<file path="config.mk">
export PLATFORM = ihp-sg13g2
export DESIGN_NAME = imem_loader
export DESIGN_NICKNAME = d
export VERILOG_FILES = /design/src/rtl/imem_loader_pkg.sv /design/src/rtl/le_word_packer.sv /design/src/rtl/imem_loader.sv
export SDC_FILE = /design/constraint.sdc
export NUM_CORES = 1
export LEC_CHECK = 0
export CORE_MARGIN = 18
export CORE_UTILIZATION = 40
export CTS_CLUSTER_DIAMETER = 40
export DETAILED_ROUTE_END_ITERATION = 8
export DONT_BUFFER_PORTS = 1
export GPL_TIMING_DRIVEN = 0
export PLACE_DENSITY = 0.52
export SLEW_MARGIN = 20
export SYNTH_ARGS = -nofsm -noshare
export SYNTH_HDL_FRONTEND = slang
export SYNTH_SLANG_ARGS = --single-unit
</file>
<file path="constraint.sdc">
create_clock -name clk -period 2.3 [get_ports clk]
set_clock_uncertainty 0.05 [all_clocks]
set_input_delay 0.69 -clock clk [delete_from_list [all_inputs] [get_ports clk]]
set_output_delay 0.69 -clock clk [all_outputs]
set_load 0.005 [all_outputs]
</file>
<file path="src/rtl/imem_loader_pkg.sv">
// Shared types and constants for the boot-time instruction memory loader.
// Imported by the loader top and its byte packer.
package imem_loader_pkg;

    typedef enum logic [2:0] {
        S_IDLE,
        S_LEN0,
        S_LEN1,
        S_DATA,
        S_CSUM,
        S_DONE,
        S_ERR
    } loader_state_t;

    localparam logic [7:0] MAGIC_BYTE = 8'hA5;
    localparam int         WORD_BYTES = 4;

endpackage

</file>
<file path="src/rtl/le_word_packer.sv">
// Shifts accepted bytes into a little-endian 32-bit word.
// word_full flags the 4th byte; word_next is the completed word in that cycle.
module le_word_packer
    import imem_loader_pkg::*;
(
    input  logic        clk,
    input  logic        rst,
    input  logic        clr,
    input  logic        shift_en,
    input  logic [7:0]  byte_in,
    output logic [31:0] word_next,
    output logic        word_full
);

    logic [31:0] word_q;
    logic [1:0]  cnt_q;

    // New bytes enter at the top so byte 0 ends up in bits [7:0].
    assign word_next = {byte_in, word_q[31:8]};
    assign word_full = shift_en && (cnt_q == 2'(WORD_BYTES - 1));

    always_ff @(posedge clk) begin
        if (rst || clr) begin
            word_q <= '0;
            cnt_q  <= '0;
        end else if (shift_en) begin
            word_q <= word_next;
            cnt_q  <= cnt_q + 2'd1;
        end
    end

endmodule

</file>
<file path="src/rtl/imem_loader.sv">
// Frame parser that writes a byte stream into the instruction ROM,
// then releases the core from reset once length and checksum agree.
module imem_loader
    import imem_loader_pkg::*;
#(
    parameter int         DEPTH  = 256,
    parameter int         ADDR_W = 8,
    parameter logic [7:0] MAGIC  = MAGIC_BYTE
) (
    input  logic              clk,
    input  logic              rst,
    input  logic              in_valid,
    input  logic [7:0]        in_byte,
    output logic              in_ready,
    output logic              imem_we,
    output logic [ADDR_W-1:0] imem_addr,
    output logic [31:0]       imem_wdata,
    output logic              core_rst,
    output logic              done,
    output logic              error
);

    localparam logic [16:0] DEPTH_EXT = 17'(DEPTH);

    loader_state_t     state_q;
    loader_state_t     state_d;
    logic [15:0]       len_q;
    logic [15:0]       wcnt_q;
    logic [ADDR_W-1:0] waddr_q;
    logic [7:0]        sum_q;

    logic        accept;
    logic        frame_start;
    logic        data_shift;
    logic [31:0] word_next;
    logic        word_full;
    logic [16:0] len_ext;
    logic        last_word;

    assign accept      = in_valid && in_ready;
    assign frame_start = accept && (state_q == S_IDLE) && (in_byte == MAGIC);
    assign data_shift  = accept && (state_q == S_DATA);
    assign len_ext     = {1'b0, in_byte, len_q[7:0]};
    assign last_word   = (wcnt_q == (len_q - 16'd1));

    le_word_packer u_packer (
        .clk       (clk),
        .rst       (rst),
        .clr       (frame_start),
        .shift_en  (data_shift),
        .byte_in   (in_byte),
        .word_next (word_next),
        .word_full (word_full)
    );

    always_ff @(posedge clk) begin
        if (rst) begin
            state_q <= S_IDLE;
        end else begin
            state_q <= state_d;
        end
    end

    always_comb begin
        state_d = state_q;
        if (accept) begin
            unique case (state_q)
                S_IDLE: begin
                    if (in_byte == MAGIC) begin
                        state_d = S_LEN0;
                    end
                end
                S_LEN0: state_d = S_LEN1;
                S_LEN1: begin
                    if (len_ext > DEPTH_EXT) begin
                        state_d = S_ERR;
                    end else if (len_ext == 17'd0) begin
                        state_d = S_CSUM;
                    end else begin
                        state_d = S_DATA;
                    end
                end
                S_DATA: begin
                    if (word_full && last_word) begin
                        state_d = S_CSUM;
                    end
                end
                S_CSUM: begin
                    state_d = (in_byte == sum_q) ? S_DONE : S_ERR;
                end
                default: state_d = state_q;
            endcase
        end
    end

    // Frame bookkeeping and the write port.
    always_ff @(posedge clk) begin
        if (rst) begin
            len_q      <= '0;
            wcnt_q     <= '0;
            waddr_q    <= '0;
            sum_q      <= '0;
            imem_we    <= 1'b0;
            imem_addr  <= '0;
            imem_wdata <= '0;
        end else begin
            imem_we <= 1'b0;
            if (frame_start) begin
                len_q   <= '0;
                wcnt_q  <= '0;
                waddr_q <= '0;
                sum_q   <= '0;
            end
            if (accept && state_q == S_LEN0) begin
                len_q[7:0] <= in_byte;
            end
            if (accept && state_q == S_LEN1) begin
                len_q[15:8] <= in_byte;
            end
            if (data_shift) begin
                sum_q <= sum_q + in_byte;
                if (word_full) begin
                    imem_we    <= 1'b1;
                    imem_addr  <= waddr_q;
                    imem_wdata <= word_next;
                    waddr_q    <= waddr_q + ADDR_W'(1);
                    wcnt_q     <= wcnt_q + 16'd1;
                end
            end
        end
    end

    // Status flags follow the next state so they rise one cycle after the byte.
    always_ff @(posedge clk) begin
        if (rst) begin
            in_ready <= 1'b1;
            core_rst <= 1'b1;
            done     <= 1'b0;
            error    <= 1'b0;
        end else begin
            in_ready <= !(state_d == S_DONE || state_d == S_ERR);
            core_rst <= (state_d != S_DONE);
            done     <= (state_d == S_DONE);
            error    <= (state_d == S_ERR);
        end
    end

endmodule

</file>
==> results.cfg <==
[placed_design]
dp_cells = 886
dp_hpwl_um = 19600
routabilityCongestion = 0.497
port_buffers = 0
place_area_um2 = 12700

[cts]
clock_latency_ns = 0.37
path_clk_slew_ns = 0.02
numCtsBuffers = 49
hold_buffers = 0
cts_tree = done
clock_sinks = 122
cts_max_level = 5
cts_root_buffer = buf_8
clk_path_buf_depth = 3

[critical_path]
worstPathArrival_ns = 2.34
reg2reg_from = state_q[1]
crit_start = in_valid
cp_max_fo = 8
r2r_cells = 11
worst_setup_path_end_kind = flip-flop
path_class = input pin to flip-flop
crit_chain = and3_1 -> buf_8 -> and4_1 -> buf_4 -> buf_1 -> nand4_1 -> nor4_1 -> nand4_1 -> buf_4 -> a21oi_2 -> and2_1
cp_slowest_cell = and4_1
max_stage_delay_ns = 0.25
required_ns = 2.50
setup.worst_path.start_class = input pin

[timing]
max_freq_mhz = 466
rsz0062_at_grt = no
drv_fanout = 1
fin_hold_ws_ns = 0.245
setup_viol = 0
finalHoldViolCount = 0
relSlewSlack_pct = 88.6
post-route-period-util_pct = 93.3
worst_pin_slew_ns = 0.287
fin_crit_ns = 2.15
finalMaxSlewViolations = 0

[drt]
wl_um = 25300
viasPerCell = 5.69
via_count = 5362
metal4_wirelength_um = 903
metal3_length_um = 11900
drtAntennaViolNets = 0
metal2Wirelength_um = 12500
drtPass1Iterations = 4
drc_errors = 0
first_iter_violations = 289
routedWlPerCell_um = 26.9

[pwr]
pwr_density_cell_nw_per_um2 = 413
p_leak_uw = 0.931
peakVddDrop_v = 0.00514

[die]
core_um2 = 28100
dieArea_um2 = 42200
rows = 44
io_pins = 56
die_height_um = 205
taps = 0
die_x_um = 205
start_util_pct = 40.8

[global_routing]
grt_pass1_wl_um = 39000
grt_max_degree = 17
overflow = 0
grt.total_usage_pct = 8.28
grt_pass1_vias = 5592
grt_antenna_before_repair = 0

[min_path]
whs_path_depth = 2
hp-class = flip-flop to flip-flop
worstHoldStart = u_packer.word_q[13]

[run_status]
status = complete, but fails checks
violations = fanout limit

[yosys]
ys_ff_latch = 122
syn_area_per_cell_um2 = 15.9
synth_top_flop_cell = dfrbpq_1
synthesis.area_um2 = 11500
synth.top_cell.area_share_pct = 52.1
yosysSeqAreaShare_pct = 52.1
syn-instance-count = 723
synth_cell_type_count = 35
synth_top_area_cell = dfrbpq_1
synth_area_leaders = dfrbpq_1, nand2_1, a21oi_1
synth_warnings = 1

[cells_and_area]
final_cell_area_um2 = 14200
n_fill_cell = 1664
syn_to_final_growth_pct = 23.9
antennaDiodeCount = 0
nets = 949
drive_gt1_share_pct = 7.75
final_util_pct = 50.6
finalNonFillerCells = 942

[job]
max-cap-violations = 0
kinds of logic after synthesis:
family                 Yosys count  synth area share (%)
AND/OR/NAND/NOR                343                  25.2
AO/OA/AOI/OAI                  136                  11.2
flip-flops                     122                  52.1
buffers and inverters           73                  5.03
XOR/XNOR                        36                  4.55
multiplexers                    12                  1.90
other                            1                0.0632
timing repair:
action	CTS	global route
endpoints found under the hold margin	0	0
pin swaps	0	1
resized for setup	1	1
setup buffers	0	1
endpoints found under the setup margin	8	12
placed cells by master, fill, tap and decap left out, drive strengths merged, types with 12 or more instances in the layout:
master and n:
a21oi 100, and2 16, buf 151, dfrbpq 122
inv 20, mux2 12, nand2 176, nand3 39
nor2 38, nor3 13, o21ai 21, tiehi 122
xnor2 23, xor2 13
area by class of cell:
cell class / instances / area (um^2) / share of cell area, %
clock inverters: 6 / 32.7 / 0.230
plain buffers: 59 / 501 / 3.52
flip-flops and latches: 122 / 5980 / 42.0
clock buffers: 49 / 1500 / 10.6
tie cells: 122 / 885 / 6.23
repair buffers: 43 / 323 / 2.27
multi-input cells: 527 / 4920 / 34.6
inverters: 14 / 76.2 / 0.536
synthesized netlist by cell type, types with 3 or more instances:
library cell  count
nor3_1           12
a221oi_1          5
nand3_1          39
nor2b_1           7
nand4_1          10
buf_4             4
mux2_1           12
dfrbpq_1        122
or4_1             3
o21ai_1          21
nand3b_1          4
nor4_1            6
and3_1            3
inv_1            14
buf_1            47
a21oi_1          99
a22oi_1           8
nand2_1         176
and4_1            5
nand2b_1          9
xnor2_1          23
buf_2             6
or3_1             4
nor2_2            3
nor2_1           35
or2_1             6
xor2_1           13
and2_1           16
power breakdown:
| group | switching [uW] | internal [uW] |
|---|---|---|
| clock | 830 | 2070 |
| sequential | 0.320 | 2870 |
| combinational | 81.9 | 20.4 |
per-stage QoR:
stage | setup TNS (ns) | worst slack [ns] | total power (uW)
2_1_floorplan | 0 | 0.307 | 2960
3_3_place_gp | -0.528 | -0.0817 | 2980
5_1_grt | 0 | 0.0461 | 6030
6_report | 0 | 0.155 | 5870
4_1_cts | 0 | 0.0668 | 5900
3_5_place_dp | -16.14 | -0.419 | 2990
flip-flops by register name, summed over array words and instances (netlist names):
name             cells
u_packer.cnt_q       2
imem_wdata          32
in_ready             1
u_packer.word_q     24
len_q               16
wcnt_q              16
imem_addr            8
core_rst             1
imem_we              1
done                 1
sum_q                8
waddr_q              8
error                1
state_q              3
metal layers:
metal	vias to the layer above	share of wire (%)	global-route usage [%]
Metal2	2412	50	19.5
Metal1	2847	-	-
Metal3	103	47	13.9
Metal5	-	0	0
Metal4	0	3.6	0.264
critical path, delay by kind of cell:
family          cells  cell delay [ns]
compound gates      1             0.10
buf+inv             4             0.57
simple gates        6             0.98
path summary, 6_finish.rpt:
path | endpoint | slack, ns
max | error | 0.15
min | imem_wdata[5] | 0.25
max reg2reg | error | 0.20
min reg2reg | imem_wdata[5] | 0.25
(Power assumes the default switching activity.)
